This design was run with a modified .lib file in place of the original IHP SG13G2 PDK's. Gate delays, capacitances and power were changed (see the excerpt below), so these are not the results of the original IHP SG13G2. The PDK's .lef, .gds and wire RC files are unchanged.

==> src/rtl/alu_op_sequencer.sv <==
// Command-sequenced add/sub/xor/shl/mul unit sharing one WIDTH-bit adder.
// Define ALU_SEQ_ACCUM_EN to add the ACC (101) / CLR (110) accumulator ops.
module alu_op_sequencer #(
    parameter int WIDTH = 8
) (
    input  logic               clk,
    input  logic               rst,
    input  logic               cmd_valid,
    output logic               cmd_ready,
    input  logic [2:0]         cmd_op,
    input  logic [WIDTH-1:0]   cmd_a,
    input  logic [WIDTH-1:0]   cmd_b,
    output logic               rsp_valid,
    input  logic               rsp_ready,
    output logic [2*WIDTH-1:0] rsp_data,
    output logic               rsp_flag,
    output logic               rsp_err,
    output logic               busy
);

    localparam int CW = (WIDTH > 1) ? $clog2(WIDTH) : 1;
    localparam logic [CW-1:0] CNT_LAST = CW'(WIDTH - 1);

    localparam logic [2:0] OP_ADD = 3'b000;
    localparam logic [2:0] OP_SUB = 3'b001;
    localparam logic [2:0] OP_XOR = 3'b010;
    localparam logic [2:0] OP_SHL = 3'b011;
    localparam logic [2:0] OP_MUL = 3'b100;
`ifdef ALU_SEQ_ACCUM_EN
    localparam logic [2:0] OP_ACC = 3'b101;
    localparam logic [2:0] OP_CLR = 3'b110;
`endif

    typedef enum logic [1:0] {
        IDLE,
        EXEC,
        MUL,
        DONE
    } state_t;

    state_t state_q;
    state_t state_n;

    logic [2:0]         op_q;
    logic [WIDTH-1:0]   a_q;
    logic [WIDTH-1:0]   b_q;
    logic [WIDTH-1:0]   prod_hi;
    logic [WIDTH-1:0]   prod_lo;
    logic [CW-1:0]      mul_cnt;
    logic               mul_primed;
    logic               rsp_valid_q;
    logic [2*WIDTH-1:0] res_data;
    logic               res_flag;
    logic               res_err;

    logic [WIDTH-1:0]   add_x;
    logic [WIDTH-1:0]   add_y;
    logic               add_ci;
    logic [WIDTH-1:0]   add_s;
    logic               add_co;

    logic [2*WIDTH-1:0] ex_data;
    logic               ex_flag;
    logic               ex_err;

    logic               cmd_fire;
    logic               mul_last;

`ifdef ALU_SEQ_ACCUM_EN
    logic [2*WIDTH-1:0] acc_q;
    logic [2*WIDTH:0]   acc_sum;

    assign acc_sum = {1'b0, acc_q} + {{(WIDTH + 1){1'b0}}, a_q};
`endif

    assign cmd_ready = (state_q == IDLE);
    assign busy      = (state_q != IDLE);
    assign cmd_fire  = cmd_valid && (state_q == IDLE);
    assign mul_last  = mul_primed && (mul_cnt == CNT_LAST);
    assign rsp_valid = rsp_valid_q;
    assign rsp_data  = res_data;
    assign rsp_flag  = res_flag;
    assign rsp_err   = res_err;

    always_ff @(posedge clk) begin
        if (rst) begin
            state_q <= IDLE;
        end else begin
            state_q <= state_n;
        end
    end

    always_comb begin
        state_n = state_q;
        unique case (state_q)
            IDLE: begin
                if (cmd_valid) begin
                    state_n = (cmd_op == OP_MUL) ? MUL : EXEC;
                end
            end
            EXEC: state_n = DONE;
            MUL: begin
                if (mul_last) begin
                    state_n = DONE;
                end
            end
            DONE: begin
                if (rsp_valid_q && rsp_ready) begin
                    state_n = IDLE;
                end
            end
            default: state_n = IDLE;
        endcase
    end

    // One shared adder: SUB is a + ~b + 1, MUL adds the multiplicand into the upper half.
    always_comb begin
        add_x  = a_q;
        add_y  = b_q;
        add_ci = 1'b0;
        if (state_q == MUL) begin
            add_x = prod_hi;
            add_y = prod_lo[0] ? a_q : '0;
        end else if (op_q == OP_SUB) begin
            add_y  = ~b_q;
            add_ci = 1'b1;
        end
    end

    assign {add_co, add_s} = {1'b0, add_x} + {1'b0, add_y}
                           + {{WIDTH{1'b0}}, add_ci};

    always_comb begin
        ex_data = '0;
        ex_flag = 1'b0;
        ex_err  = 1'b0;
        case (op_q)
            OP_ADD: begin
                ex_data = {{(WIDTH - 1){1'b0}}, add_co, add_s};
                ex_flag = add_co;
            end
            OP_SUB: begin
                ex_data = {{WIDTH{1'b0}}, add_s};
                ex_flag = ~add_co;
            end
            OP_XOR: begin
                ex_data = {{WIDTH{1'b0}}, a_q ^ b_q};
            end
            OP_SHL: begin
                ex_data = {{WIDTH{1'b0}}, a_q << 1};
                ex_flag = a_q[WIDTH-1];
            end
`ifdef ALU_SEQ_ACCUM_EN
            OP_ACC: begin
                ex_data = acc_sum[2*WIDTH-1:0];
                ex_flag = acc_sum[2*WIDTH];
            end
            OP_CLR: begin
                ex_data = '0;
            end
`endif
            default: ex_err = 1'b1;
        endcase
    end

    always_ff @(posedge clk) begin
        if (rst) begin
            op_q        <= '0;
            a_q         <= '0;
            b_q         <= '0;
            prod_hi     <= '0;
            prod_lo     <= '0;
            mul_cnt     <= '0;
            mul_primed  <= 1'b0;
            rsp_valid_q <= 1'b0;
            res_data    <= '0;
            res_flag    <= 1'b0;
            res_err     <= 1'b0;
        end else begin
            if (cmd_fire) begin
                op_q       <= cmd_op;
                a_q        <= cmd_a;
                b_q        <= cmd_b;
                mul_cnt    <= '0;
                mul_primed <= 1'b0;
            end
            if (state_q == EXEC) begin
                res_data <= ex_data;
                res_flag <= ex_flag;
                res_err  <= ex_err;
            end
            // First MUL cycle loads the multiplier; WIDTH shift-add steps follow.
            if (state_q == MUL) begin
                if (!mul_primed) begin
                    prod_hi    <= '0;
                    prod_lo    <= b_q;
                    mul_primed <= 1'b1;
                end else begin
                    prod_hi <= {add_co, add_s[WIDTH-1:1]};
                    prod_lo <= {add_s[0], prod_lo[WIDTH-1:1]};
                    mul_cnt <= mul_cnt + 1'b1;
                    if (mul_last) begin
                        res_data <= {add_co, add_s, prod_lo[WIDTH-1:1]};
                        res_flag <= |{add_co, add_s[WIDTH-1:1]};
                        res_err  <= 1'b0;
                    end
                end
            end
            if (state_q == DONE) begin
                if (!rsp_valid_q) begin
                    rsp_valid_q <= 1'b1;
                end else if (rsp_ready) begin
                    rsp_valid_q <= 1'b0;
                end
            end
        end
    end

`ifdef ALU_SEQ_ACCUM_EN
    always_ff @(posedge clk) begin
        if (rst) begin
            acc_q <= '0;
        end else if (state_q == EXEC) begin
            if (op_q == OP_ACC) begin
                acc_q <= acc_sum[2*WIDTH-1:0];
            end else if (op_q == OP_CLR) begin
                acc_q <= '0;
            end
        end
    end
`endif

endmodule

==> config.mk <==
export PLATFORM = ihp-sg13g2
export DESIGN_NAME = alu_op_sequencer
export DESIGN_NICKNAME = d
export VERILOG_FILES = /design/src/rtl/alu_op_sequencer.sv
export SDC_FILE = /design/constraint.sdc
export NUM_CORES = 1
export LEC_CHECK = 0
export ABC_CLOCK_PERIOD_IN_PS = 3600
export BUFFER_PORTS_ARGS = -buffer_cell sg13g2_buf_2
export CORE_MARGIN = 22
export CORE_UTILIZATION = 40
export CTS_BUF_LIST = sg13g2_buf_16
export DETAILED_ROUTE_END_ITERATION = 6
export LIB_FILES = /design/modified/sg13g2_stdcell_typ_1p20V_25C.lib
export PLACE_DENSITY = 0.64
export SYNTH_ARGS = -nofsm -noshare
export SYNTH_HDL_FRONTEND = slang
export SYNTH_SLANG_ARGS = --single-unit
==> constraint.sdc <==
create_clock -name clk -period 3.6 [get_ports clk]
set_input_delay 0.18 -clock clk [delete_from_list [all_inputs] [get_ports clk]]
set_output_delay 0.18 -clock clk [all_outputs]
set_load 0.01 [all_outputs]
==> ihp-sg13g2_excerpts/config.mk <==
# Excerpt of ihp-sg13g2/config.mk
# The design's config.mk overrides what is set with ?=.
export DONT_USE_CELLS += \
sg13g2_lgcp_1 \
sg13g2_sighold \
sg13g2_slgcp_1 \
sg13g2_dfrbp_2
export MIN_ROUTING_LAYER    ?= Metal2
export MAX_ROUTING_LAYER    ?= Metal5
==> ihp-sg13g2_excerpts/tech.lef <==
# Excerpt of ihp-sg13g2/lef/sg13g2_tech.lef
LAYER Metal2
  TYPE ROUTING ;
  DIRECTION VERTICAL ;
  PITCH 0.48 ;
  WIDTH 0.20 ;
END Metal2
LAYER Metal3
  TYPE ROUTING ;
  DIRECTION HORIZONTAL ;
  PITCH 0.42 ;
  WIDTH 0.20 ;
END Metal3
LAYER Metal4
  TYPE ROUTING ;
  DIRECTION VERTICAL ;
  PITCH 0.48 ;
  WIDTH 0.20 ;
END Metal4
LAYER Metal5
  TYPE ROUTING ;
  DIRECTION HORIZONTAL ;
  PITCH 0.42 ;
  WIDTH 0.20 ;
END Metal5
# Excerpt of ihp-sg13g2/lef/sg13g2_stdcell.lef
SITE CoreSite
  CLASS CORE ;
  SIZE 0.48 BY 3.78 ;
END CoreSite
==> ihp-sg13g2_excerpts/setRC.tcl <==
# Excerpt of ihp-sg13g2/setRC.tcl
# kohm/um and pF/um, for estimates until the routed wires are extracted.
set_layer_rc -layer Metal2 -resistance 2.53519E-03 -capacitance 1.69121E-04
set_layer_rc -layer Metal3 -resistance 1.54329E-03 -capacitance 1.82832E-04
set_layer_rc -layer Metal4 -resistance 6.31424E-04 -capacitance 1.66454E-04
set_layer_rc -layer Metal5 -resistance 6.84051E-04 -capacitance 8.57431E-05
set_wire_rc -signal -resistance 2.07259E-03 -capacitance 1.73072E-04
set_wire_rc -clock -resistance 2.48603E-03 -capacitance 1.44812E-04
==> ihp-sg13g2_excerpts/modified/cells.lib <==
/* Modified .lib (not the original IHP SG13G2 values) */
/* An excerpt, not the whole library; the values are the modified ones that the flow read. Cells:
   for some kinds of gate, the type with the most total area after synthesis (run 1). Some cells of
   the worst setup path after layout (run 1) are included. Some of that path's arcs have their delay
   table, with only the index points near the path's slews and loads. Of an arc's conditions, only
   those that set its delay on the path are kept. The other tables are samples, cut to their first
   index points. Everything else is left out. */
/* /design/modified/sg13g2_stdcell_typ_1p20V_25C.lib (modified) */
library (sg13g2_stdcell_typ_1p20V_25C) {
  delay_model : table_lookup;
  capacitive_load_unit (1,pf);
  leakage_power_unit : "1pW";
  time_unit : "1ns";
  voltage_unit : "1V";
  nom_voltage : 1.2;
  power_lut_template (POWER_7x7ds1) {
    variable_1 : input_transition_time;
    variable_2 : total_output_net_capacitance;
  }
  lu_table_template (TIMING_DELAY_7x7ds1) {
    variable_1 : input_net_transition;
    variable_2 : total_output_net_capacitance;
  }
  power_lut_template (passive_POWER_7x1ds1) {
    variable_1 : input_transition_time;
  }
  cell (sg13g2_a21oi_1) {
    area : 9.072;
    cell_leakage_power : 58.3833;
    pin (Y) {
      direction : "output";
      function : "!((A1*A2)+B1)";
      internal_power () {
        related_pin : "B1";
        rise_power (POWER_7x7ds1) {
          index_1 ("0.0186, 0.0966");
          index_2 ("0.001, 0.0234");
          values ( \
            "0.00277802, 0.0033323", \
            "0.00270439, 0.00302401" \
          );
        }
      }
    }
    pin (A1) {
      direction : "input";
      capacitance : 0.00412907;
      rise_capacitance : 0.00409071;
      fall_capacitance : 0.00416743;
    }
    pin (A2) {
      direction : "input";
      capacitance : 0.0041778;
      rise_capacitance : 0.00424127;
      fall_capacitance : 0.00411433;
    }
    pin (B1) {
      direction : "input";
      capacitance : 0.00394326;
      rise_capacitance : 0.00403986;
      fall_capacitance : 0.00384667;
    }
  }
  cell (sg13g2_a22oi_1) {
    area : 10.8486;
    pin (Y) {
      direction : "output";
      function : "!((A1*A2)+(B1*B2))";
      timing () {
        related_pin : "B2";
        timing_sense : negative_unate;
        timing_type : combinational;
        when : "(A1 * !A2)";
        cell_fall (TIMING_DELAY_7x7ds1) {
          index_1 ("0.0186, 0.0966, 0.174");
          index_2 ("0.001, 0.0234");
          values ( \
            "0.0231838, 0.0861004", \
            "0.0400997, 0.114181", \
            "0.0496998, 0.138373" \
          );
        }
      }
    }
    pin (A1) {
      direction : "input";
      capacitance : 0.00425195;
      rise_capacitance : 0.00422038;
      fall_capacitance : 0.00428351;
    }
    pin (A2) {
      direction : "input";
      capacitance : 0.0042411;
      rise_capacitance : 0.00431147;
      fall_capacitance : 0.00417073;
    }
    pin (B1) {
      direction : "input";
      capacitance : 0.00416188;
      rise_capacitance : 0.00434982;
      fall_capacitance : 0.00397396;
    }
    pin (B2) {
      direction : "input";
      capacitance : 0.00413108;
      rise_capacitance : 0.00421794;
      fall_capacitance : 0.00404424;
    }
  }
  cell (sg13g2_and2_1) {
    area : 9.072;
    pin (X) {
      direction : "output";
      function : "(A*B)";
      timing () {
        related_pin : "A";
        timing_sense : positive_unate;
        timing_type : combinational;
        cell_fall (TIMING_DELAY_7x7ds1) {
          index_1 ("0.0186, 0.0966, 0.174");
          index_2 ("0.001, 0.0234");
          values ( \
            "0.0422854, 0.0842235", \
            "0.0674531, 0.110437", \
            "0.0831397, 0.127325" \
          );
        }
      }
    }
    pin (A) {
      direction : "input";
      capacitance : 0.00310192;
      rise_capacitance : 0.00310413;
      fall_capacitance : 0.0030997;
    }
    pin (B) {
      direction : "input";
      capacitance : 0.00309407;
      rise_capacitance : 0.00315919;
      fall_capacitance : 0.00302894;
    }
  }
  cell (sg13g2_and4_1) {
    area : 14.5152;
    cell_leakage_power : 83.5499;
    pin (X) {
      direction : "output";
      function : "(A*B*C*D)";
    }
    pin (A) {
      direction : "input";
      capacitance : 0.00289112;
      rise_capacitance : 0.00287481;
      fall_capacitance : 0.00290743;
    }
    pin (B) {
      direction : "input";
      capacitance : 0.00304486;
      rise_capacitance : 0.00308692;
      fall_capacitance : 0.0030028;
    }
    pin (C) {
      direction : "input";
      capacitance : 0.00303925;
      rise_capacitance : 0.00309266;
      fall_capacitance : 0.00298584;
    }
    pin (D) {
      direction : "input";
      capacitance : 0.00304896;
      rise_capacitance : 0.00311389;
      fall_capacitance : 0.00298402;
    }
  }
  cell (sg13g2_buf_1) {
    area : 7.2576;
    cell_leakage_power : 45.23;
    pin (X) {
      direction : "output";
      function : "A";
      timing () {
        related_pin : "A";
        timing_sense : positive_unate;
        timing_type : combinational;
        cell_fall (TIMING_DELAY_7x7ds1) {
          index_1 ("0.0186, 0.0966");
          index_2 ("0.001, 0.0234, 0.039");
          values ( \
            "0.0484824, 0.0992597, 0.131352", \
            "0.0786428, 0.130765, 0.162918" \
          );
        }
      }
    }
    pin (A) {
      direction : "input";
      capacitance : 0.00298767;
      rise_capacitance : 0.0030264;
      fall_capacitance : 0.00294895;
    }
  }
  cell (sg13g2_dfrbpq_1) {
    area : 48.9888;
    cell_leakage_power : 234.837;
    pin (Q) {
      direction : "output";
      function : "IQ";
      timing () {
        related_pin : "CLK";
        timing_sense : non_unate;
        timing_type : rising_edge;
        cell_fall (TIMING_DELAY_7x7ds1) {
          index_1 ("0.0186, 0.0966");
          index_2 ("0.001, 0.0234, 0.039");
          values ( \
            "0.0987424, 0.133836, 0.155988", \
            "0.122812, 0.157986, 0.180226" \
          );
        }
      }
    }
    pin (CLK) {
      direction : "input";
      capacitance : 0.00354519;
      rise_capacitance : 0.00380077;
      fall_capacitance : 0.00324701;
      internal_power () {
        rise_power (passive_POWER_7x1ds1) {
          index_1 ("0.0186, 0.0966");
          values ( \
            "0.0128143, 0.0123662" \
          );
        }
      }
    }
    pin (D) {
      direction : "input";
      capacitance : 0.00181711;
      rise_capacitance : 0.0018042;
      fall_capacitance : 0.00183004;
    }
    pin (RESET_B) {
      direction : "input";
      capacitance : 0.00651092;
      rise_capacitance : 0.00652364;
      fall_capacitance : 0.00650033;
    }
    ff (IQ,IQN) {
      clear : "RESET_B'";
      clocked_on : "CLK";
      next_state : "D";
    }
  }
  cell (sg13g2_inv_1) {
    area : 5.4432;
    cell_leakage_power : 32.7617;
    pin (Y) {
      direction : "output";
      function : "!(A)";
      timing () {
        related_pin : "A";
        timing_sense : negative_unate;
        timing_type : combinational;
        cell_rise (TIMING_DELAY_7x7ds1) {
          index_1 ("0.0186, 0.0966, 0.174");
          index_2 ("0.001, 0.0234, 0.039");
          values ( \
            "0.0148066, 0.0611258, 0.0922586", \
            "0.02868, 0.0917129, 0.124086", \
            "0.0356107, 0.115942, 0.152091" \
          );
        }
      }
    }
    pin (A) {
      direction : "input";
      capacitance : 0.00389973;
      rise_capacitance : 0.00397011;
      fall_capacitance : 0.00382937;
    }
  }
  cell (sg13g2_mux2_1) {
    area : 18.144;
    cell_leakage_power : 155.194;
    pin (X) {
      direction : "output";
      function : "(!S*A0)+(S*A1)";
      timing () {
        related_pin : "A0";
        timing_sense : positive_unate;
        timing_type : combinational;
        cell_rise (TIMING_DELAY_7x7ds1) {
          index_1 ("0.0966, 0.174, 0.3294, 0.6408");
          index_2 ("0.001, 0.0234, 0.039");
          values ( \
            "0.0867929, 0.140568, 0.174284", \
            "0.105109, 0.159561, 0.193385", \
            "0.131543, 0.187082, 0.220715", \
            "0.168165, 0.228422, 0.261648" \
          );
        }
      }
    }
    pin (A0) {
      direction : "input";
      capacitance : 0.00344788;
      rise_capacitance : 0.00350053;
      fall_capacitance : 0.00339522;
    }
    pin (A1) {
      direction : "input";
      capacitance : 0.00357692;
      rise_capacitance : 0.00362936;
      fall_capacitance : 0.00352448;
    }
    pin (S) {
      direction : "input";
      capacitance : 0.00626238;
      rise_capacitance : 0.00631977;
      fall_capacitance : 0.006205;
    }
  }
  cell (sg13g2_nand2_1) {
    area : 7.2576;
    cell_leakage_power : 37.373;
    pin (Y) {
      direction : "output";
      function : "!(A*B)";
      internal_power () {
        related_pin : "B";
        rise_power (POWER_7x7ds1) {
          index_1 ("0.0186, 0.0966, 0.174");
          index_2 ("0.001, 0.0234, 0.039");
          values ( \
            "0.00257032, 0.00276473, 0.00273221", \
            "0.00236931, 0.00258536, 0.0025922", \
            "0.0025226, 0.0025041, 0.00255299" \
          );
        }
      }
    }
    pin (A) {
      direction : "input";
      capacitance : 0.00288593;
      rise_capacitance : 0.00292764;
      fall_capacitance : 0.00284422;
    }
    pin (B) {
      direction : "input";
      capacitance : 0.00297812;
      rise_capacitance : 0.00309603;
      fall_capacitance : 0.0028602;
    }
  }
  cell (sg13g2_nand2b_2) {
    area : 14.5152;
    pin (Y) {
      direction : "output";
      function : "!(!A_N*B)";
      timing () {
        related_pin : "A_N";
        timing_sense : positive_unate;
        timing_type : combinational;
        cell_fall (TIMING_DELAY_7x7ds1) {
          index_1 ("0.0966, 0.174");
          index_2 ("0.001, 0.0468, 0.078");
          values ( \
            "0.126059, 0.23343, 0.302262", \
            "0.152995, 0.261688, 0.330545" \
          );
        }
      }
    }
    pin (A_N) {
      direction : "input";
      capacitance : 0.00219968;
      rise_capacitance : 0.00223209;
      fall_capacitance : 0.00216728;
    }
    pin (B) {
      direction : "input";
      capacitance : 0.00561566;
      rise_capacitance : 0.00570838;
      fall_capacitance : 0.00552294;
    }
  }
  cell (sg13g2_nor2_1) {
    area : 7.2576;
    cell_leakage_power : 35.6571;
    pin (Y) {
      direction : "output";
      function : "!(A+B)";
    }
    pin (A) {
      direction : "input";
      capacitance : 0.0040441;
      rise_capacitance : 0.0040062;
      fall_capacitance : 0.00408201;
    }
    pin (B) {
      direction : "input";
      capacitance : 0.00388235;
      rise_capacitance : 0.00398038;
      fall_capacitance : 0.0037843;
    }
  }
  cell (sg13g2_nor2_2) {
    area : 10.8864;
    pin (Y) {
      direction : "output";
      function : "!(A+B)";
      timing () {
        related_pin : "B";
        timing_sense : negative_unate;
        timing_type : combinational;
        cell_rise (TIMING_DELAY_7x7ds1) {
          index_1 ("0.0966, 0.174");
          index_2 ("0.0648, 0.108, 0.18");
          values ( \
            "0.158246, 0.235855, 0.36498", \
            "0.179682, 0.257526, 0.386574" \
          );
        }
      }
    }
    pin (A) {
      direction : "input";
      capacitance : 0.00771842;
      rise_capacitance : 0.00765761;
      fall_capacitance : 0.00777922;
    }
    pin (B) {
      direction : "input";
      capacitance : 0.00745375;
      rise_capacitance : 0.00764899;
      fall_capacitance : 0.00725849;
    }
  }
  cell (sg13g2_o21ai_1) {
    area : 9.072;
    cell_leakage_power : 58.2544;
    pin (Y) {
      direction : "output";
      function : "!((A1+A2)*B1)";
      timing () {
        related_pin : "A1";
        timing_sense : negative_unate;
        timing_type : combinational;
        cell_rise (TIMING_DELAY_7x7ds1) {
          index_1 ("0.0186, 0.0966, 0.174");
          index_2 ("0.001, 0.0234");
          values ( \
            "0.0414417, 0.138649", \
            "0.0591159, 0.15874", \
            "0.0706081, 0.175934" \
          );
        }
      }
    }
    pin (A1) {
      direction : "input";
      capacitance : 0.00340527;
      rise_capacitance : 0.00349882;
      fall_capacitance : 0.00331171;
    }
    pin (A2) {
      direction : "input";
      capacitance : 0.00337401;
      rise_capacitance : 0.00356282;
      fall_capacitance : 0.0031852;
    }
    pin (B1) {
      direction : "input";
      capacitance : 0.00324173;
      rise_capacitance : 0.00333262;
      fall_capacitance : 0.00315084;
    }
  }
  cell (sg13g2_or3_1) {
    area : 12.7008;
    cell_leakage_power : 47.55;
    pin (X) {
      direction : "output";
      function : "(A+B+C)";
      timing () {
        related_pin : "A";
        timing_sense : positive_unate;
        timing_type : combinational;
        cell_rise (TIMING_DELAY_7x7ds1) {
          index_1 ("0.0186, 0.0966");
          index_2 ("0.001, 0.0234");
          values ( \
            "0.0406705, 0.0832841", \
            "0.0664285, 0.109291" \
          );
        }
      }
    }
    pin (A) {
      direction : "input";
      capacitance : 0.00298336;
      rise_capacitance : 0.00299553;
      fall_capacitance : 0.00297121;
    }
    pin (B) {
      direction : "input";
      capacitance : 0.00290677;
      rise_capacitance : 0.00294904;
      fall_capacitance : 0.00286451;
    }
    pin (C) {
      direction : "input";
      capacitance : 0.00276354;
      rise_capacitance : 0.0028743;
      fall_capacitance : 0.0026528;
    }
  }
  cell (sg13g2_tiehi) {
    area : 7.2576;
    cell_leakage_power : 20.3231;
    pin (L_HI) {
      direction : "output";
      function : "1";
    }
  }
  cell (sg13g2_xnor2_1) {
    area : 14.5152;
    cell_leakage_power : 140.232;
    pin (Y) {
      direction : "output";
      function : "!(A^B)";
      timing () {
        related_pin : "B";
        timing_sense : non_unate;
        timing_type : combinational;
        cell_rise (TIMING_DELAY_7x7ds1) {
          index_1 ("0.0966, 0.174, 0.3294");
          index_2 ("0.001, 0.0234");
          values ( \
            "0.0799654, 0.229196", \
            "0.0987783, 0.265527", \
            "0.12424, 0.329128" \
          );
        }
      }
    }
    pin (A) {
      direction : "input";
      capacitance : 0.00764563;
      rise_capacitance : 0.00769077;
      fall_capacitance : 0.0076005;
    }
    pin (B) {
      direction : "input";
      capacitance : 0.0069201;
      rise_capacitance : 0.00694907;
      fall_capacitance : 0.00689113;
    }
  }
}
Results with the modified .lib:
Yosys cells after proc, flatten, opt, wreduce, memory -nomap -nowiden
Index checks and enable logic that the tools add are counted.
{"block": "word_totals", "regBits": 60, "latchBits": 0, "ramBits": 0, "rom_bits": 0, "in_bits": 23, "out_inout_bits": 21, "n_memories": 0}
{"block": "classes", "add_sub_neg": 3, "n_mul": 0, "n_div": 0, "n_lt_le_gt_ge": 0, "n_eq_ne": 11, "shift": 0, "mux": 36, "bitwise": 3, "n_reduce_logical": 9}
{"operator": "16-bit two-way mux", "count": 4}
{"operator": "8-bit two-way mux", "count": 6}
{"operator": "9-bit one-hot mux with 4 select lines", "count": 1}
{"operator": "1-bit two-way mux", "count": 16}
{"operator": "8-bit by 8-bit adder with 9-bit output", "count": 1}
{"operator": "9-bit by 1-bit adder with 9-bit output", "count": 1}
{"operator": "3-bit two-way mux", "count": 3}
{"operator": "2-bit two-way mux", "count": 4}
{"operator": "8-bit inverter", "count": 1}
{"operator": "2-bit one-hot mux with 4 select lines", "count": 1}
{"operator": "8-bit OR reduction", "count": 1}
{"operator": "8-bit bitwise XOR", "count": 1}
{"operator": "3-bit by 2-bit == test with 1-bit output, second input constant", "count": 2}
{"operator": "3-bit == test, second input constant", "count": 2}
{"operator": "2-bit != test, second input constant", "count": 3}
{"operator": "2-bit == test, second input constant", "count": 2}
{"operator": "4-bit OR reduction", "count": 1}
{"operator": "3-bit by 1-bit adder with 3-bit output, second input constant", "count": 1}
{"operator": "3-bit by 1-bit == test with 1-bit output, second input constant", "count": 1}
{"operator": "1-bit logical AND", "count": 3}
{"operator": "3-bit zero test", "count": 1}
{"operator": "1-bit one-hot mux with 3 select lines", "count": 1}
{"operator": "3-bit AND reduction", "count": 1}
{"operator": "2-bit by 1-bit == test with 1-bit output, second input constant", "count": 1}
{"operator": "other kinds (3)", "count": 3}

Depth between registers and ports, before layout
Gate-level depths: netlist (run 1).
{"block": "logic_depth", "ltp_word": 11, "depth_mapped": 13, "mapped_depth_nobuf": 11}

Least setup slack after synthesis (run 1)
OpenSTA, ideal clock, no wires.
{"block": "synth_path", "kind": "flip-flop to flip-flop", "startpoint": "register state_q[1]", "endpoint": "register res_flag (netlist: rsp_flag)", "arrival_time_ns": 1.327, "setup_slack_ns": 2.190, "path_stages_with_launch": 14, "path_buffers": 2, "synth_period_minus_slack_ns": 1.410, "cell_sequence": "dfrbpq_1 buf_16 nor2b_2 buf_8 a21oi_1 o21ai_1 nand3_1 a22oi_1 nand3b_1 nand3_1 and3_2 mux2_1 a22oi_1 a221oi_1"}
{"block": "synth_between", "elab_chain_cells": 10}
{"item": "from (decl)", "line": "41", "rtl": "state_t state_q;"}
{"item": "from (signal assigned)", "line": "89", "rtl": "state_q <= state_n;"}
{"item": "2-bit == test", "line": "121, 193"}
{"item": "8-bit two-way mux", "line": "121", "rtl": "if (state_q == MUL) begin"}
{"item": "8-bit by 8-bit adder with 9-bit output", "line": "130", "rtl": "assign {add_co, add_s} = {1'b0, add_x} + {1'b0, add_y}"}
{"item": "9-bit by 1-bit adder with 9-bit output", "line": "131", "rtl": "+ {{WIDTH{1'b0}}, add_ci};"}
{"item": "1-bit inverter", "line": "144", "rtl": "ex_flag = ~add_co;"}
{"item": "1-bit one-hot mux with 3 select lines", "line": "137", "rtl": "case (op_q)"}
{"item": "1-bit two-way mux", "line": "187", "rtl": "if (state_q == EXEC) begin"}
{"item": "1-bit two-way mux", "line": "202", "rtl": "if (mul_last) begin"}
{"item": "1-bit two-way mux", "line": "194", "rtl": "if (!mul_primed) begin"}
{"item": "1-bit two-way mux (*)", "line": "193", "rtl": "if (state_q == MUL) begin"}
{"item": "to (signal assigned)", "line": "189", "rtl": "res_flag <= ex_flag;"}
{"item": "to (signal assigned)", "line": "204", "rtl": "res_flag <= |{add_co, add_s[WIDTH-1:1]};"}
{"item": "to (decl)", "line": "53", "rtl": "logic res_flag;"}
Every way passes the cells marked *; elsewhere a longest branch is shown, timed or not.
A chain may end at the register's enable or synchronous reset.

Worst setup path after layout (run 1)
{"block": "layout_path", "startpoint": "register op_q[1]", "endpoint": "register res_data[5] (netlist: rsp_data[5])"}
{"block": "layout_between", "elab_chain_cells": 10}
{"item": "from (decl)", "line": "44", "rtl": "logic [2:0] op_q;"}
{"item": "from (signal assigned)", "line": "181", "rtl": "op_q <= cmd_op;"}
{"item": "3-bit by 1-bit == test with 1-bit output", "line": "124, 137"}
{"item": "8-bit two-way mux", "line": "124", "rtl": "end else if (op_q == OP_SUB) begin"}
{"item": "8-bit two-way mux", "line": "121"}
{"item": "8-bit by 8-bit adder with 9-bit output", "line": "130"}
{"item": "9-bit by 1-bit adder with 9-bit output", "line": "131"}
{"item": "9-bit one-hot mux with 4 select lines (*)", "line": "137"}
{"item": "16-bit two-way mux (*)", "line": "187"}
{"item": "16-bit two-way mux", "line": "202"}
{"item": "16-bit two-way mux", "line": "194"}
{"item": "16-bit two-way mux (*)", "line": "193"}
{"item": "to (signal assigned)", "line": "188", "rtl": "res_data <= ex_data;"}
{"item": "to (signal assigned)", "line": "203", "rtl": "res_data <= {add_co, add_s, prod_lo[WIDTH-1:1]};"}
{"item": "to (decl)", "line": "52", "rtl": "logic [2*WIDTH-1:0] res_data;"}
Marked as above.

Use of the excerpt's cells after synthesis (run 1)
{"lib_cell": "dfrbpq_1", "count": 60, "area_um2": 2939.3}
{"lib_cell": "a21oi_1", "count": 60, "area_um2": 544.3}
{"lib_cell": "nand2_1", "count": 74, "area_um2": 537.1}
{"lib_cell": "xnor2_1", "count": 27, "area_um2": 391.9}
{"lib_cell": "nor2_1", "count": 53, "area_um2": 384.7}
{"lib_cell": "o21ai_1", "count": 32, "area_um2": 290.3}
{"lib_cell": "mux2_1", "count": 13, "area_um2": 235.9}
{"lib_cell": "buf_1", "count": 31, "area_um2": 225.0}
{"lib_cell": "a22oi_1", "count": 13, "area_um2": 141.0}
{"lib_cell": "and4_1", "count": 6, "area_um2": 87.1}
{"lib_cell": "and2_1", "count": 8, "area_um2": 72.6}
{"lib_cell": "inv_1", "count": 10, "area_um2": 54.4}
{"lib_cell": "nand2b_2", "count": 2, "area_um2": 29.0}
{"lib_cell": "or3_1", "count": 2, "area_um2": 25.4}
{"lib_cell": "nor2_2", "count": 1, "area_um2": 10.9}
{"lib_cell": "tiehi", "count": 1, "area_um2": 7.3}
{"lib_cell": "other types (21)", "count": 111, "area_um2": 1308.2}
{"lib_cell": "total", "count": 504, "area_um2": 7284.3}

Cell delays on the worst setup path of the routed design (run 1)
Loads are pin plus wire capacitance. Wire resistance can move a delay away from a plain table lookup.
{"block": "layout_path_start", "kind": "flip-flop to flip-flop", "launch_clk_at_ns": 0.2137}
{"lib_cell": "dfrbpq_1", "pins": "CLK -> Q", "edges": "rise -> fall", "input_wire_delay_ns": 0.0000, "input_transition_ns": 0.0218, "fanout": 3, "output_load_pF": 0.0171, "cell_delay_ns": 0.1249}
{"lib_cell": "buf_1", "pins": "A -> X", "edges": "fall -> fall", "input_wire_delay_ns": 0.0001, "input_transition_ns": 0.0387, "fanout": 8, "output_load_pF": 0.0385, "cell_delay_ns": 0.1382}
{"lib_cell": "nand2b_2", "pins": "A_N -> Y", "edges": "fall -> fall", "input_wire_delay_ns": 0.0002, "input_transition_ns": 0.1142, "fanout": 5, "output_load_pF": 0.0264, "cell_delay_ns": 0.1917}
{"lib_cell": "nor2_2", "pins": "B -> Y", "edges": "fall -> rise", "input_wire_delay_ns": 0.0002, "input_transition_ns": 0.0976, "fanout": 8, "output_load_pF": 0.0696, "cell_delay_ns": 0.1666}
{"lib_cell": "xnor2_1", "pins": "B -> Y", "edges": "rise -> rise", "input_wire_delay_ns": 0.0011, "input_transition_ns": 0.1853, "fanout": 2, "output_load_pF": 0.0138, "cell_delay_ns": 0.1977}
{"lib_cell": "a21oi_2", "pins": "A1 -> Y", "edges": "rise -> fall", "input_wire_delay_ns": 0.0001, "input_transition_ns": 0.1684, "fanout": 5, "output_load_pF": 0.0237, "cell_delay_ns": 0.0964}
{"lib_cell": "and2_1", "pins": "A -> X", "edges": "fall -> fall", "input_wire_delay_ns": 0.0002, "input_transition_ns": 0.0713, "fanout": 3, "output_load_pF": 0.0152, "cell_delay_ns": 0.0862}
{"lib_cell": "a21o_1", "pins": "B1 -> X", "edges": "fall -> fall", "input_wire_delay_ns": 0.0001, "input_transition_ns": 0.0429, "fanout": 1, "output_load_pF": 0.0083, "cell_delay_ns": 0.0813}
{"lib_cell": "a221oi_1", "pins": "A1 -> Y", "edges": "fall -> rise", "input_wire_delay_ns": 0.0001, "input_transition_ns": 0.0286, "fanout": 2, "output_load_pF": 0.0159, "cell_delay_ns": 0.1634}
{"lib_cell": "xnor2_1", "pins": "B -> Y", "edges": "rise -> rise", "input_wire_delay_ns": 0.0001, "input_transition_ns": 0.1719, "fanout": 3, "output_load_pF": 0.0230, "cell_delay_ns": 0.2612}
{"lib_cell": "mux2_1", "pins": "A0 -> X", "edges": "rise -> rise", "input_wire_delay_ns": 0.0004, "input_transition_ns": 0.2372, "fanout": 1, "output_load_pF": 0.0052, "cell_delay_ns": 0.1261}
{"lib_cell": "a22oi_1", "pins": "B2 -> Y", "edges": "rise -> fall", "input_wire_delay_ns": 0.0000, "input_transition_ns": 0.0318, "fanout": 1, "output_load_pF": 0.0055, "cell_delay_ns": 0.0389}
{"lib_cell": "a21oi_1", "pins": "A2 -> Y", "edges": "fall -> rise", "input_wire_delay_ns": 0.0000, "input_transition_ns": 0.0561, "fanout": 1, "output_load_pF": 0.0028, "cell_delay_ns": 0.0533}
{"block": "layout_capture", "arrival_time_ns": 1.9424, "required_ns": 3.7382, "setup_slack_ns": 1.7958}

Results with the modified .lib:
==> qor.txt, run 1 <==
================================================================================
Status                                                              complete, but fails checks
Violated checks                                                     fanout limit
Fill count                                                                  1064
Count of endpoints failing setup in the final report                           0
Area inside the core boundary                                       0.01778 mm^2
Reg2Reg Setup Slack                                                      1800 ps
Post-Layout Inst Area                                               0.008785 mm^2
Unrepaired setup endpoints after global routing                               no
Die footprint                                                       0.03202 mm^2
Final Max Tran Viols                                                           0
Tap cell count                                                                 0
Average cell area after synthesis                                     14.45 um^2
Clock tree from TritonCTS                                                  built
R2r endpoint                                                         rsp_data[5]
Die X-Extent                                                            179.0 um
Fraction of final layout cells with drive strength greater than 1         11.64%
Number of design rule violations left after detail routing                     0
Highest ir drop seen on vdd                                             21.66 mV
Largest clock skew in the final design                                  4.384 ps
Wire length on Metal3                                                    7193 um
# port buffers                                                                43
Metal2 wire length                                                       8187 um
Starting utilization of the core area                                     40.97%
CTS clk-pin slew, worst paths                                              20 ps
Cell count after synthesis                                                   504
Clock latency on the worst-skew pair                                      220 ps
All-Layer GR Usage                                                        7.095%
Row cnt                                                                       35
Post-cts repair resize count                                                   0
Area growth from synthesis to layout                                      20.60%
Largest driver fanout on the critical path                                     8
Final GP Congestion                                                       0.5105
CTS sink cnt                                                                  60
Final hold violations                                                          0
Hold Path Depth                                                                3
Clock buffers created by TritonCTS                                            17
Reported net switching power                                           0.5274 mW
Via Count                                                                   3857
H-tree lvl count                                                               4
Pin count of the biggest net entering global routing                          17
Required time worst endpoint                                             3740 ps
Worst Reg-to-Reg Cells                                                        12
Final #Nets                                                                  648
GRT overflow                                                                   0
WL/cell                                                                 25.74 um
Worst Setup End Kind                                                        flop
# diodes                                                                       0
Switching Fraction                                                        19.35%
Number of max-fanout violations in the final report                            1
Fin crit share                                                            50.12%
Setup slack after placement                                              1830 ps
Residual antenna-violating net count after detailed routing                    0
Part of the power in the clock network                                     47.4%
Cell at the root of the clock tree                                        buf_16
Worst max-slew margin expressed relative to the limit                     79.12%
Number of global-route vias before repair                                   3891
Startpoint of the tightest hold check path                              cmd_a[2]
Class of the most critical setup path                                 reg -> reg
Minimum clock period after layout                                        1804 ps
Actual slew at the worst max-slew pin                                   523.5 ps
Number of vias per cell after detailed routing                             6.152
Worst-case hold path end point                                            a_q[2]
Ys flop type                                                            dfrbpq_1
Ports placed on the boundary                                                  44
Cts-stage hold buffer count                                                    0
Hold slack final                                                        106.7 ps
Number of detailed-routing iterations run before antenna repair                5
Cell area power density                                             310.3 mW/mm^2
Data arrival time of the worst path                                      1940 ps
HPWL Detailed                                                           12620 um
Buffer depth of the longest clock path                                         2
Iteration-0 DRC count of the detailed router                                 202
Global-route wire length before repair                                  25390 um
Flop and latch count out of synthesis                                         60
Sequential share of the synthesized area                                  40.35%
Post-DP Area                                                        0.007992 mm^2
Share of power burned in combinational logic                               11.1%
Final worst setup slack                                                  1796 ps
Min-delay worst type                                                   in -> reg
P_leak                                                                  225.5 nW
Post-CTS repair timing setup buffer count                                      0
Maximum operating frequency                                           0.5543 GHz
Post-layout utilization of the core                                       49.41%
Number of antenna violations at the first check in global routing              0
Setup crit start kind                                                       flop
Pint                                                                    2.198 mW
Crit Reg-Reg Startpoint                                                  op_q[1]
Max-cap violations                                                             0
Number of warnings printed during yosys synthesis                              1
Total negative slack for setup checks                                       0 ps
Metal4 routed wirelength                                                  756 um
Number of different library cells in the post-synthesis netlist               37
Die height                                                              179.0 um
Share of power burned in registers                                         41.6%
Synth Cell Area                                                     0.007285 mm^2
Final WL                                                                16140 um
================================================================================
worst max-delay path: stages (launching register included):
cell      delay (ps)
dfrbpq_1         120
buf_1            140
nand2b_2         190
nor2_2           170
xnor2_1          200
a21oi_2          100
and2_1            90
a21o_1            80
a221oi_1         160
xnor2_1          260
mux2_1           130
a22oi_1           40
a21oi_1           50
cells in the mapped netlist (all sizes together) (5+ instances only):
library cell | number | area, um^2
nand2 | 77 | 569.7
a21oi | 62 | 573.4
dfrbpq | 60 | 2939
nor2 | 54 | 395.5
buf | 42 | 415.5
o21ai | 32 | 290.3
xnor2 | 27 | 391.9
nor3 | 20 | 181.4
nand3 | 17 | 154.2
a22oi | 13 | 141.0
mux2 | 13 | 235.9
a221oi | 12 | 174.2
nand2b | 11 | 110.7
inv | 10 | 54.43
and2 | 8 | 72.58
xor2 | 8 | 116.1
a21o | 6 | 78.02
and3 | 6 | 76.20
and4 | 6 | 87.09
nor2b | 5 | 52.62
per-stage QoR:
stage               cells  power [mW]
global placement      606       1.436
CTS                   627       2.741
finish                627       2.726
global route          627       2.803
detailed placement    606       1.439
floorplan             563       1.366
power groups by stage:
stage               Clock [mW]  Combinational (mW)  Sequential [mW]
global placement             0               0.296             1.14
detailed placement           0               0.299             1.14
finish                    1.29               0.302             1.13
floorplan                    0               0.238             1.13
CTS                       1.31               0.300             1.13
global route              1.33               0.331             1.14
cell type report:
type                            instances  area [um^2]  area share (%)
Sequential cell                        60         2939           33.46
Timing Repair Buffer                   85        694.9           7.910
Clock inverter                          4        21.77          0.2478
Clock buffer                           17        771.1           8.777
Inverter                               10        54.43          0.6196
Tie cell                               60        435.5           4.957
Multi-Input combinational cell        391         3868           44.03
kinds of logic (layout without fill, tap and decap cells):
family / Yosys count / after routing / synth area share [%]
buf+inv: 52 / 116 / 6.451
other cells: 1 / 60 / 0.09963
xor+xnor: 35 / 35 / 6.974
mux: 13 / 13 / 3.238
flops: 60 / 60 / 40.35
compound gates: 125 / 125 / 17.25
simple gates: 218 / 218 / 25.63
worst max-delay path by stage:
| stage | cells after the start | slack, ps | start | endpoint |
|---|---|---|---|---|
| after global placement | 12 | 1870 | op_q[1] | rsp_data[5] |
| final | 12 | 1800 | op_q[1] | rsp_data[5] |
| after global routing | 12 | 1660 | op_q[1] | rsp_data[5] |
| after detailed placement | 12 | 1830 | op_q[1] | rsp_data[5] |
| after CTS | 12 | 1830 | op_q[1] | rsp_data[5] |
| after floorplan | 13 | 2190 | state_q[1] | rsp_flag |
state kept, by name, summed over array words and instances, names as in the netlist:
signal      cells
rsp_data       16
op_q            3
rsp_valid       1
state_q         2
a_q             8
b_q             8
prod_hi         8
mul_cnt         3
rsp_err         1
prod_lo         8
mul_primed      1
rsp_flag        1
layer usage:
layer	up-vias	part of all wire [%]	global-route usage, %
Metal1	1976	-	-
Metal2	1745	51	17.81
Metal3	136	45	11.15
Metal4	0	4.7	0.2457
Metal5	-	0	0
cells in the final DEF, fill, tap and decap left out, types with 5 or more instances in the layout:
cell      count
and2_1        8
nand2_1      74
o21ai_1      32
buf_16       17
nand3_1      17
xor2_1        8
buf_1        42
a22oi_1      13
mux2_1       13
buf_2        43
nor3_1       20
dfrbpq_1     60
a21oi_1      60
nand2b_1      9
inv_1        14
nor2_1       53
and4_1        6
a21o_1        5
a221oi_1     12
tiehi        60
xnor2_1      27
Note: power is estimated with default switching activity, not from simulation.
==> run 2: changes to the inputs <==
--- a/config.mk
+++ b/config.mk
@@ -5,14 +5,14 @@
 export SDC_FILE = /design/constraint.sdc
 export NUM_CORES = 1
 export LEC_CHECK = 0
-export ABC_CLOCK_PERIOD_IN_PS = 3600
+export ABC_CLOCK_PERIOD_IN_PS = 1600
 export BUFFER_PORTS_ARGS = -buffer_cell sg13g2_buf_2
 export CORE_MARGIN = 22
 export CORE_UTILIZATION = 40
 export CTS_BUF_LIST = sg13g2_buf_16
 export DETAILED_ROUTE_END_ITERATION = 6
 export LIB_FILES = /design/modified/sg13g2_stdcell_typ_1p20V_25C.lib
-export PLACE_DENSITY = 0.64
+export PLACE_DENSITY = 0.66
 export SYNTH_ARGS = -nofsm -noshare
 export SYNTH_HDL_FRONTEND = slang
 export SYNTH_SLANG_ARGS = --single-unit
==> constraint.sdc (replaced) <==
create_clock -name clk -period 1.6 [get_ports clk]
set_input_delay 0.08 -clock clk [delete_from_list [all_inputs] [get_ports clk]]
set_output_delay 0.08 -clock clk [all_outputs]
set_load 0.01 [all_outputs]
Results with the modified .lib:
==> run 2 against run 1 <==
The flow still finishes with violations (fanout limit); total power is 130% higher; register-to-register slack worse by 1700 ps; design area increased by 6.5%; global-route usage increased by 0.22 points; die area stayed put; sequential share of layout area is 2.0 points lower; sequential cell count is the same; worst hold slack worse by 58 ps; utilization grew 3.2 points.
==> qor.txt, run 2 (synthesis results as in run 1) <==
================================================================================
Post-Layout Inst Area                                               0.009355 mm^2
Commonest non-fill, non-tap cells in the layout                     73 x nand2_1, 60 x tiehi, 60 x buf_1, 59 x a21oi_1, 57 x dfrbpq_1
Reported net switching power                                            1.216 mW
Clock buffers created by TritonCTS                                            17
Required time worst endpoint                                             1740 ps
Final hold violations                                                          0
Setup crit start kind                                                       flop
Final #Nets                                                                  694
Actual slew at the worst max-slew pin                                   310.0 ps
Final GP Congestion                                                       0.5377
Clock tree from TritonCTS                                                  built
Worst Setup End Kind                                                        flop
Worst max-slew margin expressed relative to the limit                     87.63%
Count of endpoints failing setup in the final report                           0
Status                                                              complete, but fails checks
Most repeated library cell on the critical path                            buf_1
Area inside the core boundary                                       0.01778 mm^2
Min-delay worst type                                                   in -> reg
Die footprint                                                       0.03202 mm^2
Tap cell count                                                                 0
Starting utilization of the core area                                     40.97%
Number of antenna violations at the first check in global routing              0
Global-route wire length before repair                                  26030 um
Switching Fraction                                                        19.47%
Fraction of final layout cells with drive strength greater than 1         12.93%
Area growth from synthesis to layout                                      28.42%
Die height                                                              179.0 um
Number of design rule violations left after detail routing                     0
Cell area power density                                             667.3 mW/mm^2
Die X-Extent                                                            179.0 um
Largest driver fanout on the critical path                                     8
Cell at the root of the clock tree                                        buf_16
CTS clk-pin slew, worst paths                                              20 ps
Number of vias per cell after detailed routing                             5.985
Highest ir drop seen on vdd                                             17.39 mV
WL/cell                                                                 24.93 um
Critical Path Slowest Stage Cell                                          nor4_1
Data arrival time of the worst path                                      1640 ps
Final Max Tran Viols                                                           0
Final WL                                                                16780 um
Class of the most critical setup path                                 reg -> reg
Fin crit share                                                            94.00%
Share of power burned in registers                                         40.9%
Number of global-route vias before repair                                   3954
Row cnt                                                                       35
Iteration-0 DRC count of the detailed router                                 276
Final Power                                                             6.243 mW
Largest clock skew in the final design                                  3.105 ps
Pint                                                                    5.027 mW
Post-DP Area                                                        0.008158 mm^2
Total negative slack for setup checks                                       0 ps
P_leak                                                                  218.8 nW
Share of power burned in combinational logic                               12.5%
Residual antenna-violating net count after detailed routing                    0
Part of the power in the clock network                                     46.6%
Max-cap violations                                                             0
Minimum clock period after layout                                        1504 ps
All-Layer GR Usage                                                        7.318%
Leading cell type in the layout, fill and taps excluded                  nand2_1
Maximum operating frequency                                           0.6649 GHz
Violated checks                                                     fanout limit
Crit-path cells                                                     nor2b_2, buf_8, buf_1, o21ai_1, buf_1, and4_1, nor4_1, a22oi_1, and2_1, nand2_1, xnor2_1, buf_1, nand2_1, a21oi_1
Pin count of the biggest net entering global routing                          17
# port buffers                                                                43
Ports placed on the boundary                                                  44
Number of max-fanout violations in the final report                            1
Number of flip-flops under the largest register name                          16
Buffer depth of the longest clock path                                         2
Via Count                                                                   4028
GRT overflow                                                                   0
Highest cell delay on the worst timing path                               160 ps
Number of detailed-routing iterations run before antenna repair                4
# diodes                                                                       0
HPWL Detailed                                                           13060 um
CTS sink cnt                                                                  60
Clock latency on the worst-skew pair                                      220 ps
H-tree lvl count                                                               4
================================================================================
## run 2: cell types whose count changed in the layout (fill, tap and decap cells not counted)
| cell | before | now |
|---|---|---|
| dlygate4sd3_1 | 0 | 20 |
| buf_1 | 42 | 60 |
| buf_2 | 43 | 49 |
| dfrbpq_1 | 60 | 57 |
| dfrbpq_2 | 0 | 3 |
| a21oi_1 | 60 | 59 |
| a21oi_2 | 2 | 3 |
| buf_4 | 0 | 1 |
| buf_8 | 0 | 1 |
| nand2_1 | 74 | 73 |
| nand2_2 | 3 | 4 |
| nand2b_1 | 9 | 8 |
| nand2b_2 | 2 | 3 |
## run 2: cell type report
| class | count | area, um^2 |
|---|---|---|
| Clock buffer | 17 | 771.1 |
| Clock inverter | 4 | 21.77 |
| Tie cell | 60 | 435.5 |
| Inverter | 10 | 54.43 |
| Sequential cell | 60 | 2945 |
| Multi-Input combinational cell | 391 | 3883 |
| Timing Repair Buffer | 131 | 1245 |
| Fill cell | 1015 | 8426 |
## run 2: routing by layer
layer / up-vias / part of all wire [%] / wire length [um] / GRT usage, %
Metal1: 2059 / - / - / -
Metal2: 1814 / 51 / 8502 / 18.79
Metal3: 151 / 43 / 7274 / 11.29
Metal4: 4 / 5.6 / 944 / 0.1012
Metal5: - / 0.33 / 55 / 0
## run 2: repair_timing
item	CTS	global route
resized for setup	0	11
endpoints found under the hold margin	17	4
hold buffers	17	3
endpoints found under the setup margin	0	11
setup buffers	0	6
## run 2: power by group through the flow
stage	clock network (mW)	logic (mW)	registers (mW)
final	2.91	0.779	2.56
after global routing	3.02	0.845	2.56
after CTS	2.93	0.748	2.55
after detailed placement	0	0.711	2.57
after global placement	0	0.701	2.57
after floorplan	0	0.535	2.54
## run 2: worst max-delay path, delay by kind of cell, from the launching register on
kind                      cells  cell delay [ps]
AOI/OAI and AO/OA             3              200
DFF                           1              140
xor gates and xnor gates      1              140
and+or+nand+nor               6              540
buffers and inverters         4              400
## run 2: final timing paths
path / start / endpoint / slack (ps) / cells past startpoint
setup / recovery: state_q[1] / rsp_data[13] / 100 / 14
hold / removal: cmd_valid / state_q[1] / 50 / 3
setup reg to reg: state_q[1] / rsp_data[13] / 100 / 14
hold reg to reg: rsp_valid / rsp_valid / 200 / 2
## run 2: stage by stage
step,hold WS [ps],std cells,setup slack [ps],util [%]
finish,48.56,673,96.05,52.61
global route,1.525,673,-7.308,52.61
CTS,4.889,664,62.63,51.90
detailed placement,196.0,626,89.49,45.88
global placement,188.4,626,131.2,45.88
floorplan,161.7,563,190.0,-
==> run 3: changes to the inputs <==
--- a/config.mk
+++ b/config.mk
@@ -5,14 +5,14 @@
 export SDC_FILE = /design/constraint.sdc
 export NUM_CORES = 1
 export LEC_CHECK = 0
-export ABC_CLOCK_PERIOD_IN_PS = 1600
+export ABC_CLOCK_PERIOD_IN_PS = 1550
 export BUFFER_PORTS_ARGS = -buffer_cell sg13g2_buf_2
 export CORE_MARGIN = 22
 export CORE_UTILIZATION = 40
 export CTS_BUF_LIST = sg13g2_buf_16
 export DETAILED_ROUTE_END_ITERATION = 6
 export LIB_FILES = /design/modified/sg13g2_stdcell_typ_1p20V_25C.lib
-export PLACE_DENSITY = 0.66
+export PLACE_DENSITY = 0.64
 export SYNTH_ARGS = -nofsm -noshare
 export SYNTH_HDL_FRONTEND = slang
 export SYNTH_SLANG_ARGS = --single-unit
==> constraint.sdc (replaced) <==
create_clock -name clk -period 1.55 [get_ports clk]
set_input_delay 0.0775 -clock clk [delete_from_list [all_inputs] [get_ports clk]]
set_output_delay 0.0775 -clock clk [all_outputs]
set_load 0.01 [all_outputs]
Results with the modified .lib:
==> run 3 against run 2 <==
The run still ends with fanout limit unresolved; cell count is 1.6% higher; largest cell class unchanged; utilization up 0.80 points; highest routed layer unchanged; wire length rose by 1.5%; combinational power rose by 8.0%; worst hold slack lost 22 ps; total power increased by 3.6%; first-iteration DRC count shrank 3.3%.
==> qor.txt, run 3 (synthesis results as in run 1) <==
================================================================================
Status                                                              complete, but fails checks
Violated checks                                                     fanout limit
Die X-Extent                                                            179.0 um
Final Max Tran Viols                                                           0
Largest driver fanout on the critical path                                     4
Cell at the root of the clock tree                                        buf_16
Via Count                                                                   4065
Post-Layout Inst Area                                               0.009497 mm^2
CTS clk-pin slew, worst paths                                              20 ps
Minimum clock period after layout                                        1467 ps
Final Power                                                             6.468 mW
All-Layer GR Usage                                                        7.365%
Class of the most critical setup path                                 reg -> reg
Required time worst endpoint                                             1690 ps
Iteration-0 DRC count of the detailed router                                 267
Setup crit start kind                                                       flop
P_leak                                                                  216.8 nW
GRT overflow                                                                   0
Number of flip-flops under the largest register name                          16
Startpoint of the tightest hold check path                                   rst
Residual antenna-violating net count after detailed routing                    0
Data arrival time of the worst path                                      1610 ps
Hold Path Depth                                                                2
# port buffers                                                                43
Ports placed on the boundary                                                  44
Tap cell count                                                                 0
Crit Reg-Reg Startpoint                                                  op_q[1]
Start point of the critical path                                         op_q[1]
Hold slack final                                                        26.60 ps
Final WL                                                                17030 um
Commonest non-fill, non-tap cells in the layout                     73 x nand2_1, 66 x buf_1, 60 x tiehi, 58 x a21oi_1, 54 x dfrbpq_1
Maximum operating frequency                                           0.6817 GHz
Number of antenna violations at the first check in global routing              0
# diodes                                                                       0
Placed Cells incl. Taps                                                      630
Max-cap violations                                                             0
Post-DP Area                                                        0.008208 mm^2
Count of endpoints failing setup in the final report                           0
CTS sink cnt                                                                  60
Final Instance Count excl. Fillers                                           684
Post-layout utilization of the core                                       53.41%
Leading cell type in the layout, fill and taps excluded                  nand2_1
Pin count of the biggest net entering global routing                          17
Fraction of final layout cells with drive strength greater than 1         14.91%
Cell area power density                                             681.1 mW/mm^2
R2r endpoint                                                            rsp_flag
Reg2Reg Setup Slack                                                        80 ps
Number of design rule violations left after detail routing                     0
Die footprint                                                       0.03202 mm^2
Highest ir drop seen on vdd                                             17.26 mV
Worst Setup End Kind                                                        flop
Final #Nets                                                                  705
Starting utilization of the core area                                     40.97%
H-tree lvl count                                                               4
Min-delay worst type                                                   in -> reg
Clock tree from TritonCTS                                                  built
Worst max-slew margin expressed relative to the limit                     89.65%
Number of vias per cell after detailed routing                             5.943
Clock buffers created by TritonCTS                                            17
Number of detailed-routing iterations run before antenna repair                4
WL/cell                                                                 24.90 um
Row cnt                                                                       35
Global-route wire length before repair                                  26180 um
Number of global-route vias before repair                                   4069
Area inside the core boundary                                       0.01778 mm^2
Worst Reg-to-Reg Cells                                                        12
Number of max-fanout violations in the final report                            1
Final GP Congestion                                                       0.5222
HPWL Detailed                                                           13300 um
Area growth from synthesis to layout                                      30.36%
Die height                                                              179.0 um
Crit path to                                                            rsp_flag
Clock latency on the worst-skew pair                                      220 ps
Actual slew at the worst max-slew pin                                   259.6 ps
Fin crit share                                                            94.64%
Largest clock skew in the final design                                  8.859 ps
Final hold violations                                                          0
Buffer depth of the longest clock path                                         2
================================================================================
run 3: cell count changes in the layout (fill, tap and decap cells not counted), moves of 2 or more:
| cell | previous run | this run |
|---|---|---|
| buf_1 | 60 | 66 |
| buf_2 | 49 | 53 |
| buf_8 | 1 | 4 |
| dfrbpq_1 | 57 | 54 |
| dfrbpq_2 | 3 | 6 |
| dlygate4sd3_1 | 20 | 17 |
| and2_1 | 8 | 6 |
| and2_2 | 0 | 2 |
run 3: repair_timing:
action | CTS | global route
hold buffers | 17 | 0
resized for setup | 1 | 20
hold endpoints to repair | 17 | 0
setup buffers | 1 | 15
pin swaps | 3 | 19
endpoints found under the setup margin | 7 | 14
gates cloned | 0 | 0
run 3: critical path: stages (launching register included):
cell,delay (ps)
dfrbpq_2,130
nand2b_2,130
buf_2,90
o21ai_1,100
a21oi_2,60
a221oi_1,140
a22oi_1,70
nand3b_1,150
nand3_1,120
and3_2,150
mux2_1,130
a22oi_1,60
a221oi_1,50
run 3: stage by stage:
step                      worst slack, ps  TNS (ps)
after floorplan                     140.0         0
after CTS                           2.294         0
after global placement              46.36         0
after detailed placement            1.439         0
after global routing               -13.61    -33.08
final                               83.13         0
run 3: area by class of cell:
type / count / area [um^2]
clock buffer: 17 / 771.1
clock inverter: 4 / 21.77
fill: 1001 / 8285
inverter: 10 / 54.43
multi-input combinational: 391 / 3903
sequential: 60 / 2950
tie: 60 / 435.5
timing repair buffer: 142 / 1361
run 3: how the worst min path moves through the flow:
stage | slack (ps) | to
finish | 30 | rsp_data[14]
global placement | 190 | rsp_valid
global route | 6 | rsp_data[14]
detailed placement | 200 | rsp_err
CTS | 1 | op_q[2]
floorplan | 160 | a_q[0]
run 3: report_power, final:
part | internal, mW | switching, mW
clock network | 2.27 | 0.725
logic | 0.382 | 0.459
registers | 2.56 | 0.0699
run 3: per-layer routing:
metal,routed length [um],vias up,global-route usage [%]
Metal2,8772,1828,18.50
Metal1,-,2086,-
Metal5,2,-,0
Metal4,1065,2,0.4047
Metal3,7192,149,11.44
